<file path="src/rtl/oam_dma_ctrl_if.sv">
// CPU-side and system-bus-side signal bundle for the sprite-DMA arbiter.
// slave is the arbiter's view; master is the CPU/bus environment's view.
interface oam_dma_ctrl_if;
  logic [15:0] cpu_addr;
  logic [7:0]  cpu_wdata;
  logic        cpu_rw;
  logic        cpu_ready;
  logic [15:0] bus_addr;
  logic [7:0]  bus_wdata;
  logic        bus_rw;
  logic [7:0]  bus_rdata;
  logic        dma_busy;
  logic        dma_done;

  modport slave (
    input  cpu_addr,
    input  cpu_wdata,
    input  cpu_rw,
    input  bus_rdata,
    output cpu_ready,
    output bus_addr,
    output bus_wdata,
    output bus_rw,
    output dma_busy,
    output dma_done
  );

  modport master (
    output cpu_addr,
    output cpu_wdata,
    output cpu_rw,
    output bus_rdata,
    input  cpu_ready,
    input  bus_addr,
    input  bus_wdata,
    input  bus_rw,
    input  dma_busy,
    input  dma_done
  );
endinterface

</file>
<file path="src/rtl/oam_dma_ctrl.sv">
// Sprite-DMA sequencer and 6502 bus arbiter: a CPU write to TRIGGER_ADDR stalls the core and
// copies one page to the PPU OAM data port as alternating read/write bus cycles.
module oam_dma_ctrl #(
  parameter logic [15:0] TRIGGER_ADDR = 16'h4014,
  parameter logic [15:0] OAM_ADDR     = 16'h2004,
  parameter int unsigned XFER_LEN     = 256
) (
  input logic           clk,
  input logic           rst_n,
  oam_dma_ctrl_if.slave io_dma
);

  typedef enum logic [2:0] {
    StIdle,
    StHalt,
    StAlign,
    StRead,
    StWrite
  } state_e;

  localparam logic [8:0] LastIdx = 9'(XFER_LEN - 1);

  state_e      r_state, w_state_d;
  logic        r_parity;
  logic [7:0]  r_page, w_page_d;
  logic [8:0]  r_idx, w_idx_d;
  logic [7:0]  r_buffer, w_buffer_d;
  logic        r_cpu_ready, w_cpu_ready_d;
  logic        r_dma_busy, w_dma_busy_d;
  logic        r_dma_done, w_dma_done_d;
  logic        w_trigger;

  assign w_trigger = !io_dma.cpu_rw && (io_dma.cpu_addr == TRIGGER_ADDR);

  always_ff @(posedge clk or negedge rst_n) begin
    if (!rst_n) begin
      r_state     <= StIdle;
      r_parity    <= 1'b0;
      r_page      <= 8'h00;
      r_idx       <= 9'd0;
      r_buffer    <= 8'h00;
      r_cpu_ready <= 1'b1;
      r_dma_busy  <= 1'b0;
      r_dma_done  <= 1'b0;
    end else begin
      r_state     <= w_state_d;
      r_parity    <= ~r_parity;
      r_page      <= w_page_d;
      r_idx       <= w_idx_d;
      r_buffer    <= w_buffer_d;
      r_cpu_ready <= w_cpu_ready_d;
      r_dma_busy  <= w_dma_busy_d;
      r_dma_done  <= w_dma_done_d;
    end
  end

  always_comb begin
    w_state_d        = r_state;
    w_page_d         = r_page;
    w_idx_d          = r_idx;
    w_buffer_d       = r_buffer;
    w_cpu_ready_d    = r_cpu_ready;
    w_dma_busy_d     = r_dma_busy;
    w_dma_done_d     = 1'b0;
    io_dma.bus_addr  = io_dma.cpu_addr;
    io_dma.bus_wdata = io_dma.cpu_wdata;
    io_dma.bus_rw    = io_dma.cpu_rw;

    unique case (r_state)
      StIdle: begin
        // The triggering write itself still reaches the bus through the default mux.
        if (w_trigger) begin
          w_page_d      = io_dma.cpu_wdata;
          w_idx_d       = 9'd0;
          w_state_d     = StHalt;
          w_cpu_ready_d = 1'b0;
          w_dma_busy_d  = 1'b1;
        end
      end
      StHalt: begin
        // Stalled CPU cycle becomes a dummy read; reads must land on parity==0 cycles.
        io_dma.bus_rw = 1'b1;
        w_state_d     = r_parity ? StRead : StAlign;
      end
      StAlign: begin
        io_dma.bus_rw = 1'b1;
        w_state_d     = StRead;
      end
      StRead: begin
        io_dma.bus_addr = {r_page, r_idx[7:0]};
        io_dma.bus_rw   = 1'b1;
        w_buffer_d      = io_dma.bus_rdata;
        w_state_d       = StWrite;
      end
      StWrite: begin
        io_dma.bus_addr  = OAM_ADDR;
        io_dma.bus_wdata = r_buffer;
        io_dma.bus_rw    = 1'b0;
        if (r_idx == LastIdx) begin
          w_state_d     = StIdle;
          w_cpu_ready_d = 1'b1;
          w_dma_busy_d  = 1'b0;
          w_dma_done_d  = 1'b1;
        end else begin
          w_idx_d   = r_idx + 9'd1;
          w_state_d = StRead;
        end
      end
      default: begin
        w_state_d = StIdle;
      end
    endcase
  end

  assign io_dma.cpu_ready = r_cpu_ready;
  assign io_dma.dma_busy  = r_dma_busy;
  assign io_dma.dma_done  = r_dma_done;

endmodule

</file>
<file path="src/flat_wrapper.sv">
// flat-port wrapper written by rule: the top's interface ports become plain ports
module oam_dma_ctrl_flat 
#(
  parameter logic [15:0] TRIGGER_ADDR = 16'h4014,
  parameter logic [15:0] OAM_ADDR     = 16'h2004,
  parameter int unsigned XFER_LEN     = 256
)
  (clk, rst_n, io_dma_cpu_addr, io_dma_cpu_wdata, io_dma_cpu_rw, io_dma_bus_rdata, io_dma_cpu_ready, io_dma_bus_addr, io_dma_bus_wdata, io_dma_bus_rw, io_dma_dma_busy, io_dma_dma_done);
  oam_dma_ctrl_if io_dma_i ();
  input logic clk;
  input logic rst_n;
  input wire logic [$bits(io_dma_i.cpu_addr)-1:0] io_dma_cpu_addr;
  input wire logic [$bits(io_dma_i.cpu_wdata)-1:0] io_dma_cpu_wdata;
  input wire logic [$bits(io_dma_i.cpu_rw)-1:0] io_dma_cpu_rw;
  input wire logic [$bits(io_dma_i.bus_rdata)-1:0] io_dma_bus_rdata;
  output wire logic [$bits(io_dma_i.cpu_ready)-1:0] io_dma_cpu_ready;
  output wire logic [$bits(io_dma_i.bus_addr)-1:0] io_dma_bus_addr;
  output wire logic [$bits(io_dma_i.bus_wdata)-1:0] io_dma_bus_wdata;
  output wire logic [$bits(io_dma_i.bus_rw)-1:0] io_dma_bus_rw;
  output wire logic [$bits(io_dma_i.dma_busy)-1:0] io_dma_dma_busy;
  output wire logic [$bits(io_dma_i.dma_done)-1:0] io_dma_dma_done;
  assign io_dma_i.cpu_addr = io_dma_cpu_addr;
  assign io_dma_i.cpu_wdata = io_dma_cpu_wdata;
  assign io_dma_i.cpu_rw = io_dma_cpu_rw;
  assign io_dma_i.bus_rdata = io_dma_bus_rdata;
  assign io_dma_cpu_ready = io_dma_i.cpu_ready;
  assign io_dma_bus_addr = io_dma_i.bus_addr;
  assign io_dma_bus_wdata = io_dma_i.bus_wdata;
  assign io_dma_bus_rw = io_dma_i.bus_rw;
  assign io_dma_dma_busy = io_dma_i.dma_busy;
  assign io_dma_dma_done = io_dma_i.dma_done;
  oam_dma_ctrl #(.TRIGGER_ADDR(TRIGGER_ADDR), .OAM_ADDR(OAM_ADDR), .XFER_LEN(XFER_LEN)) u_core (.clk(clk), .rst_n(rst_n), .io_dma(io_dma_i));
endmodule
</file>
<file path="config.mk">
export PLATFORM = asap7
export DESIGN_NAME = oam_dma_ctrl_flat
export DESIGN_NICKNAME = d
export VERILOG_FILES = /design/src/rtl/oam_dma_ctrl_if.sv /design/src/rtl/oam_dma_ctrl.sv /design/src/flat_wrapper.sv
export SDC_FILE = /design/constraint.sdc
export NUM_CORES = 1
export LEC_CHECK = 0
export BUFFER_PORTS_ARGS = -buffer_cell BUFx3_ASAP7_75t_R
export CAP_MARGIN = 5
export CORE_MARGIN = 1
export CORE_UTILIZATION = 30
export CORNER = WC
export DETAILED_ROUTE_END_ITERATION = 10
export PLACE_DENSITY = 0.53
export SETUP_SLACK_MARGIN = 15.0
export SLEW_MARGIN = 20
export SYNTH_ARGS = -nofsm -noshare
export SYNTH_HDL_FRONTEND = slang
export SYNTH_SLANG_ARGS = --single-unit
</file>
<file path="constraint.sdc">
# times in ps, capacitances in fF
create_clock -name clk -period 597 [get_ports clk]
set_input_delay 89.55 -clock clk [delete_from_list [all_inputs] [get_ports clk]]
set_output_delay 89.55 -clock clk [all_outputs]
set_load 1 [all_outputs]
</file>
==> out/metrics.cfg, run 1 <==
[sta]
fin_ws_ps = 52.9
final-hold-violation-count = 0
hold_ws_ps = 23.8
maxSlewViolCount = 0
fin_crit_ps = 544
worst_pin_slew_ps = 161
fin_crit_sh_pct = 91.1
max-slew-margin-rel_pct = 49.5
grt_setup_unrepaired = no
setup_viol = 0
skew_ps = 5.86
tns_ps = 0
clock.fmax_mhz = 1840

[worst_setup_path]
r2r_end = u_core.r_idx[1]
r2r_cells = 5
required_ps = 507
crit_arrival_ps = 455
crit_path_end = io_dma_bus_wdata[7]
critPathCaptureType = output port
ff2ff_setup_slack_ps = 137
path_class = flop to output port
r2r-start = u_core.r_idx[0]
startpoint = u_core.r_state[1]
crit_path_max_fanout = 24
startpoint_type = flop

[power]
power.clock.fraction_pct = 37.4
power_frac_seq_pct = 49.3
p_leak_nw = 420
comb_power_share_pct = 13.3
p_sw_share_pct = 26.7
p_int_uw = 57.7
p_sw_uw = 21.1
powerDensity_nw_per_um2 = 2210
ir_drop_mv = 0.754

[global_routing]
gr-usage-all-layers_pct = 5.73
grt_pass1_vias = 2037
grt.overflow.total = 0
grt_max_degree = 34
grt_pass1_wl_um = 967

[drt]
drc = 0
vias_per_cell = 5.89
dr.first_iter.drc_count = 27
routedWlPerCell_um = 1.71
drt_pass1_iterations = 3
drt_wl_total_um = 612
num_vias = 2104
postRouteAntennaNets = 0

[synthesis]
ys.flop_type = DFFASRHQNx1
avgSynthCellArea_um2 = 0.138
synth-seq-cells = 32
synth-async-reset-ratio_pct = 100
yosysUniqueCellTypes = 28
synth_warnings = 1
netlist_instances = 195
synth_seq_area_share_pct = 45.0
synth.cell_area_um2 = 27.0
ys_top_cells_by_area = DFFASRHQNx1, AO22x1, NOR2x1, AO21x1, INVx1
yosys.area.top_type = DFFASRHQNx1
synth_top_area_share_pct = 45.0

[die]
die_area_um2 = 132
ioPinCount = 63
initial_utilization_pct = 31.1
fp-row-count = 34
die_h_um = 11.5
design.core.area_um2 = 86.8
die_x_um = 11.5

[placed_design]
dp_hpwl_um = 475
gp_congestion = 0.550
dpl_cell_area_um2 = 35.2
place_ws_ps = 126
buffer_ports.inserted = 62
placed_cells_incl_taps = 349

[finish]
syn_to_final_growth_pct = 33.1
nets = 323
nFillCells = 463
final_area_um2 = 35.9
drive_gt1_share_pct = 34.9
stdcell_count = 357
diodes = 0

[clocking]
numCtsBuffers = 5
root_buffer = BUFx2
clock_sinks = 32
clock_latency_ps = 74
cts_buffer_depth = 2
h-tree-depth = 2
clk_pin_slew_ps = 45
tritoncts = done
cts_setup_buffers = 0

[run]
cap_violations = 0

[min_path]
hold_path_class = input pin to asynchronous set/reset pin

[run_status]
status = completed

-- logic make-up (layout without fill, tap and decap cells) --
group | after synthesis | after routing | synth area share, %
AOI/OAI and AO/OA | 57 | 57 | 23.1
other | 1 | 32 | 0.162
DFF | 32 | 32 | 45.0
and+or+nand+nor | 62 | 62 | 21.5
xor gates and xnor gates | 3 | 3 | 1.78
buffers and inverters | 39 | 102 | 8.05
adders and majority gates | 1 | 1 | 0.486
-- worst min path at each step --
| stage | to | startpoint | slack (ps) | depth (start not counted) |
|---|---|---|---|---|
| finish | u_core.r_idx[4] | rst_n | 24 | 1 |
| global route | u_core.r_idx[3] | rst_n | 23 | 1 |
| CTS | u_core.r_idx[3] | rst_n | 27 | 1 |
| detailed placement | u_core.r_parity | u_core.r_parity | 76 | 0 |
| global placement | u_core.r_parity | u_core.r_parity | 77 | 0 |
| floorplan | u_core.io_dma.cpu_ready | rst_n | 47 | 0 |
-- synth_stat cells, types with 5 or more instances --
master and count:
NAND2x1 12, OA21x2 11, AND3x1 7, DFFASRHQNx1 32
INVx1 27, AO21x1 19, AO22x1 15, OR2x2 5
OR5x1 6, OAI21x1 6, NOR2x1 20, BUFx2 8
-- sequential cells by signal, indices dropped and copies added, names as in the netlist --
signal	count
u_core.r_idx	9
u_core.io_dma.dma_busy	1
u_core.r_state	3
u_core.r_parity	1
u_core.r_page	8
u_core.io_dma.dma_done	1
u_core.r_buffer	8
u_core.io_dma.cpu_ready	1
-- layout by cell type, fill, tap and decap left out, types with 2 or more instances in the layout --
master and instances:
OR2x2 5, OA21x2 11, AO21x1 19, OR4x1 3, AND3x1 7, NAND2x2 2, INVx1 27, OAI21x1 6
NAND2x1 12, NOR2x1 20, OR5x1 6, OR3x1 4, AO22x1 15, XNOR2x2 2, DFFASRHQNx1 32, AOI22x1 3
BUFx2 10, TIEHIx1 32, BUFx3 62
-- stage by stage --
| stage | utilization (%) | total power, mW |
|---|---|---|
| 6_report | 41.4 | 0.0792 |
| 5_1_grt | 41.4 | 0.0822 |
| 4_1_cts | 41.4 | 0.0798 |
| 3_5_place_dp | 40.6 | 0.0508 |
| 3_3_place_gp | 40.6 | 0.0508 |
| 2_1_floorplan | - | 0.0440 |
-- per-layer routing --
layer | global-route usage [%] | vias to the layer above | wire (um)
M7 | 0 | - | 0
M6 | 0 | 0 | 0
M5 | 3.05 | 0 | 43
M4 | 2.13 | 44 | 42
M3 | 10.2 | 112 | 270
M2 | 12.9 | 1133 | 256
M1 | - | 815 | -
-- power by group through the flow --
stage | registers (mW) | logic [mW] | clock network, mW
3_3_place_gp | 0.0402 | 0.0106 | 0
2_1_floorplan | 0.0401 | 0.00384 | 0
3_5_place_dp | 0.0402 | 0.0106 | 0
5_1_grt | 0.0391 | 0.0112 | 0.0319
4_1_cts | 0.0390 | 0.0106 | 0.0301
6_report | 0.0390 | 0.0106 | 0.0296
-- critical path, stage by stage (launching register included) --
cell and delay, ps:
DFFASRHQNx1 122, NAND2x1 46, OR2x2 97, NOR2x1 37
AO21x1 39, BUFx3 29
-- area by class of cell --
| cell class | instances | area [um^2] | share of cell area [%] |
|---|---|---|---|
| clock buffer | 8 | 0.685 | 1.91 |
| inverter | 27 | 1.18 | 3.29 |
| multi-input combinational | 123 | 12.6 | 35.2 |
| sequential | 32 | 12.1 | 33.8 |
| tap | 68 | 1.98 | 5.52 |
| tie | 32 | 1.40 | 3.90 |
| timing repair buffer | 67 | 5.89 | 16.4 |
-- what timing repair did --
item                                    4_1_cts  5_1_grt
endpoints found under the setup margin        0        1
gates resized for setup                       0        1
hold buffers                                  0        0
(Power assumes the default switching activity.)
==> run 2: changes to the inputs <==
--- a/config.mk
+++ b/config.mk
@@ -10,6 +10,7 @@
 export CORE_MARGIN = 1
 export CORE_UTILIZATION = 30
 export CORNER = WC
+export CTS_BUF_LIST = BUFx4_ASAP7_75t_R
 export DETAILED_ROUTE_END_ITERATION = 10
 export PLACE_DENSITY = 0.53
 export SETUP_SLACK_MARGIN = 15.0
==> run 2 against run 1 <==
Effect of this change: flip-flop and latch count unchanged; global-route usage increased by 0.11 points; register-to-register slack improved by 4 ps; non-clock buffer count unchanged; power increased by 5.1%; hold slack improved by 0.46 ps; critical endpoint is now io_dma_bus_addr[10]; largest power group unchanged; highest routed layer unchanged.
==> out/metrics.cfg, run 2 (synthesis gave the netlist of run 1 again) <==
[finish]
reg.largest.list = u_core.r_idx: 9 flops, u_core.r_buffer: 8 flops, u_core.r_page: 8 flops
layout_common_cells = BUFx3, DFFASRHQNx1, TIEHIx1
stdcell_count = 357  ; unchanged
syn_to_final_growth_pct = 33.4
diodes = 0  ; unchanged
final_common_cell = BUFx3
nets = 323  ; unchanged
max_flop_register = u_core.r_idx
seq_area_um2 = 12.1  ; unchanged
multiInputGateArea_um2 = 12.6  ; unchanged
nFillCells = 471  ; +1.7%
largest_reg_flops = 9  ; unchanged
drive_gt1_share_pct = 34.9  ; unchanged

[global_routing]
grt_pass1_wl_um = 976  ; +0.93%
use_m3_pct = 10.5  ; +0.25 points
grt_pass1_vias = 2047  ; +0.49%
grt_max_degree = 34  ; unchanged
gr-usage-all-layers_pct = 5.84  ; +0.11 points
grt.overflow.total = 0  ; unchanged
top_usage_layer = M2
use_m4_pct = 2.22  ; +0.090 points
m2_usage_pct = 12.9  ; -0.055 points

[worst_setup_path]
r2r_cells = 5  ; unchanged
crit_path_max_fanout = 33  ; +38%
ff2ff_setup_slack_ps = 141  ; +4 ps
crit_arrival_ps = 462  ; +8 ps
required_ps = 507  ; about the same
r2r_end = u_core.r_idx[1]
path_class = flop to output port
startpoint_type = flop
r2r-start = u_core.r_idx[0]
critPathCaptureType = output port

[drt]
routedWlPerCell_um = 1.74  ; +1.6%
wl_m4_um = 42  ; unchanged
drt_wl_total_um = 622  ; +1.6%
m3_length_um = 275  ; +1.9%
drc = 0  ; unchanged
dr.first_iter.drc_count = 26  ; -3.7%
postRouteAntennaNets = 0  ; unchanged
drt_pass1_iterations = 4  ; +1
num_vias = 2125  ; +1.0%
wl_m2_um = 259  ; +1.2%
vias_per_cell = 5.95  ; +1.0%

[die]
die_h_um = 11.5  ; unchanged
ioPinCount = 63  ; unchanged
die_x_um = 11.5  ; unchanged
design.core.area_um2 = 86.8  ; unchanged
fp-row-count = 34  ; unchanged
die_area_um2 = 132  ; unchanged
initial_utilization_pct = 31.1  ; unchanged

[power]
powerDensity_nw_per_um2 = 2320  ; +4.9%
ir_drop_mv = 0.623  ; -17%
p_leak_nw = 422  ; +0.37%
p_total_uw = 83.3  ; +5.1%

[clocking]
holdBufCountCts = 0  ; unchanged
numCtsBuffers = 5  ; unchanged
clock_latency_ps = 78  ; +4 ps
cts_setup_buffers = 0  ; unchanged
h-tree-depth = 2  ; unchanged
cts_resized = 0  ; unchanged
root_buffer = BUFx4
clk_pin_slew_ps = 31  ; -14 ps
tritoncts = done
cts_buffer_depth = 2  ; unchanged
clock_sinks = 32  ; unchanged

[placed_design]
dp_hpwl_um = 475  ; unchanged
gp_congestion = 0.550  ; unchanged
buffer_ports.inserted = 62  ; unchanged
placed_cells_incl_taps = 349  ; unchanged

[sta]
clock.fmax_mhz = 1810  ; -1.4%
max-slew-margin-rel_pct = 50.1  ; +0.53 points
fin_crit_sh_pct = 92.5  ; +1.3 points
final-hold-violation-count = 0  ; unchanged
setup_viol = 0  ; unchanged
skew_ps = 4.83  ; -1.04 ps
hold_ws_ps = 24.2  ; +0.455 ps
worst_pin_slew_ps = 160  ; -1.70 ps
fin_crit_ps = 552  ; +7.90 ps
grt_setup_unrepaired = no
tns_ps = 0  ; unchanged
maxSlewViolCount = 0  ; unchanged

[run_status]
status = completed

[run]
cap_violations = 0  ; unchanged

[min_path]
hold_path_class = input pin to asynchronous set/reset pin

run 2: per-layer routing:
layer	up-vias	share of wire, %
M6	0	0
M1	815	-
M4	44	6.8
M2	1157	42
M7	-	0
M3	109	44
M5	0	7.1
run 2: worst max path at each step:
stage                  startpoint  cells after the start                  end  slack [ps]
5_1_grt         u_core.r_state[1]                      5  io_dma_bus_addr[10]          17
6_report        u_core.r_state[1]                      5  io_dma_bus_addr[10]          45
3_5_place_dp   io_dma_cpu_addr[8]                      7      u_core.r_idx[1]         126
3_3_place_gp   io_dma_cpu_addr[8]                      7      u_core.r_idx[1]         128
4_1_cts         u_core.r_state[1]                      5  io_dma_bus_addr[10]          41
2_1_floorplan   u_core.r_state[0]                      6  io_dma_bus_addr[10]         153
run 2: where the power goes:
part	leakage, nW	internal (mW)	total [mW]	switching (mW)
clock network	12.3	0.0168	0.0335	0.0167
registers	83.3	0.0386	0.0392	0.000557
logic	326	0.00572	0.0106	0.00453
total	422	0.0611	0.0833	0.0218
run 2: critical path, cell delays in order, from the launching register on:
cell	delay (ps)
DFFASRHQNx1	118
INVx1	35
AND3x1	50
BUFx3	81
AO22x1	64
BUFx3	28
run 2: area by class of cell:
| class | count | share of cell area, % |
|---|---|---|
| clock buffer | 7 | 1.99 |
| multi-input combinational | 123 | 35.1 |
| tie | 32 | 3.89 |
| sequential | 32 | 33.7 |
| inverter | 27 | 3.28 |
| tap | 68 | 5.51 |
| clock inverter | 1 | 0.162 |
| timing repair buffer | 67 | 16.3 |
run 2: per-stage QoR:
step | worst slack (ps) | utilization, % | cell area, um^2
3_3_place_gp | 128 | 40.6 | 35.2
4_1_cts | 41.5 | 41.5 | 36.0
2_1_floorplan | 153 | - | 28.3
3_5_place_dp | 126 | 40.6 | 35.2
5_1_grt | 16.8 | 41.5 | 36.0
6_report | 45.0 | 41.5 | 36.0
==> run 3: changes to the inputs <==
--- a/config.mk
+++ b/config.mk
@@ -8,11 +8,11 @@
 export BUFFER_PORTS_ARGS = -buffer_cell BUFx3_ASAP7_75t_R
 export CAP_MARGIN = 5
 export CORE_MARGIN = 1
-export CORE_UTILIZATION = 30
+export CORE_UTILIZATION = 39
 export CORNER = WC
 export CTS_BUF_LIST = BUFx4_ASAP7_75t_R
 export DETAILED_ROUTE_END_ITERATION = 10
-export PLACE_DENSITY = 0.53
+export PLACE_DENSITY = 0.65
 export SETUP_SLACK_MARGIN = 15.0
 export SLEW_MARGIN = 20
 export SYNTH_ARGS = -nofsm -noshare
==> run 3 against run 2 <==
Effect of this change: non-clock buffer count is 2 lower; critical endpoint is now io_dma_bus_addr[14]; clock skew is 0.88 ps lower; first-iteration DRC count is 73% higher; largest power group unchanged; cell count is 2.8% lower.
==> out/metrics.cfg, run 3 (synthesis gave the netlist of run 1 again) <==
[worst_setup_path]
slowest_stage = DFFASRHQNx1
crit_path_max_incr_delay_ps = 116  ; -2 ps
critPathCaptureType = output port
crit_chain = INVx1 -> AND3x1 -> BUFx3 -> AO22x1 -> BUFx3
path_class = flop to output port
r2r_cells = 5  ; unchanged
crit_arrival_ps = 459  ; -3 ps
crit_family = buffers and inverters
crit_path_max_fanout = 33  ; unchanged
worst_path_most_repeated_cell = BUFx3
crit_buf_inv = 3  ; unchanged
startpoint_type = flop
path_depth = 5  ; unchanged
required_ps = 507  ; about the same

[clocking]
tritoncts = done
cts_setup_buffers = 0  ; unchanged
holdBufCountCts = 0  ; unchanged
clock_latency_ps = 77  ; about the same
cts_buffer_depth = 2  ; unchanged
root_buffer = BUFx4
numCtsBuffers = 5  ; unchanged
h-tree-depth = 2  ; unchanged
clock_sinks = 32  ; unchanged
cts_resized = 0  ; unchanged
clk_pin_slew_ps = 30  ; about the same

[sta]
final-hold-violation-count = 0  ; unchanged
maxSlewViolCount = 0  ; unchanged
clock.fmax_mhz = 1820  ; +0.54%
fin_crit_ps = 549  ; -2.94 ps
max-slew-margin-rel_pct = 50.3  ; +0.24 points
setup_viol = 0  ; unchanged
fin_crit_sh_pct = 92.0  ; -0.49 points
tns_ps = 0  ; unchanged
worst_pin_slew_ps = 159  ; -0.760 ps
skew_ps = 3.95  ; -0.877 ps
grt_setup_unrepaired = no

[drt]
dr.first_iter.drc_count = 45  ; +73%
wl_m4_um = 53  ; +26%
drc = 0  ; unchanged
routedWlPerCell_um = 1.62  ; -6.9%
m3_length_um = 261  ; -5.1%
postRouteAntennaNets = 0  ; unchanged
vias_per_cell = 6.05  ; +1.6%
drt_pass1_iterations = 3  ; -1
wl_m2_um = 214  ; -17%
drt_wl_total_um = 563  ; -9.5%
num_vias = 2099  ; -1.2%

[finish]
nets = 321  ; -0.62%
largest_reg_flops = 9  ; unchanged
diodes = 0  ; unchanged
layout_common_cells = BUFx3, DFFASRHQNx1, TIEHIx1
max_flop_register = u_core.r_idx
final_area_um2 = 35.4  ; -1.5%
reg.largest.list = u_core.r_idx: 9 flops, u_core.r_buffer: 8 flops, u_core.r_page: 8 flops
syn_to_final_growth_pct = 31.4
drive_gt1_share_pct = 34.5  ; -0.45 points
nFillCells = 383  ; -19%
final_common_cell = BUFx3

[power]
ir_drop_mv = 0.802  ; +29%
powerDensity_nw_per_um2 = 2250  ; -2.9%
p_leak_nw = 414  ; -1.7%

[die]
die_h_um = 10.3  ; -10%
die_area_um2 = 106  ; -19%
ioPinCount = 63  ; unchanged
fp-row-count = 30  ; -12%
die_x_um = 10.3  ; -10%
design.core.area_um2 = 66.9  ; -23%
initial_utilization_pct = 40.3  ; +9.2 points

[placed_design]
dpl_cell_area_um2 = 34.8  ; -1.2%
gp_congestion = 0.524  ; -4.6%
dp_hpwl_um = 444  ; -6.6%
buffer_ports.inserted = 62  ; unchanged

[global_routing]
gr-usage-all-layers_pct = 6.77  ; +0.93 points
grt_max_degree = 34  ; unchanged
grt_pass1_wl_um = 938  ; -3.9%
grt_pass1_vias = 2054  ; +0.34%
grt.overflow.total = 0  ; unchanged

[run_status]
status = completed

[run]
cap_violations = 0  ; unchanged

[min_path]
hold_path_class = input pin to asynchronous set/reset pin

## run 3: where the power goes
part | internal, mW | switching (mW) | leakage [nW] | total, mW
clock | 0.0128 | 0.0170 | 10.4 | 0.0299
combinational | 0.00572 | 0.00451 | 321 | 0.0105
sequential | 0.0386 | 0.000552 | 83.3 | 0.0392
total | 0.0571 | 0.0221 | 414 | 0.0796
## run 3: metal layers
metal | share of wire, % | track usage [%]
M5 | 6.0 | 2.92
M4 | 9.4 | 3.11
M3 | 46 | 12.7
M2 | 38 | 14.5
M6 | 0 | 0
M7 | 0 | 0
## run 3: path summary, 6_finish.rpt
check	from	end	slack (ps)
setup / recovery	u_core.r_state[0]	io_dma_bus_addr[14]	48
hold / removal	rst_n	u_core.r_buffer[7]	27
setup reg to reg	u_core.r_idx[2]	u_core.r_idx[1]	132
hold reg to reg	u_core.r_parity	u_core.r_parity	78
max in group asynchronous	rst_n	u_core.io_dma.cpu_ready	490
min in group clk	io_dma_bus_rdata[4]	u_core.r_buffer[4]	35
## run 3: final cells by class
class | count | area, um^2 | area share [%]
inverter | 27 | 1.18 | 3.33
tap | 60 | 1.75 | 4.94
sequential | 32 | 12.1 | 34.2
timing repair buffer | 65 | 5.67 | 16.0
tie | 32 | 1.40 | 3.95
clock inverter | 3 | 0.175 | 0.494
clock buffer | 5 | 0.510 | 1.44
multi-input combinational | 123 | 12.6 | 35.6
## run 3: stage by stage
| stage | power, mW | worst slack [ps] | hold slack (ps) | utilization [%] | std cells |
|---|---|---|---|---|---|
| global placement | 0.0507 | 99.7 | 75.9 | 51.9 | 339 |
| CTS | 0.0799 | 48.0 | 29.9 | 53.0 | 347 |
| finish | 0.0796 | 48.0 | 26.7 | 53.0 | 347 |
| global route | 0.0821 | 27.7 | 29.3 | 53.0 | 347 |
| floorplan | 0.0440 | 153 | 46.7 | - | 226 |
| detailed placement | 0.0507 | 93.8 | 76.5 | 51.9 | 339 |
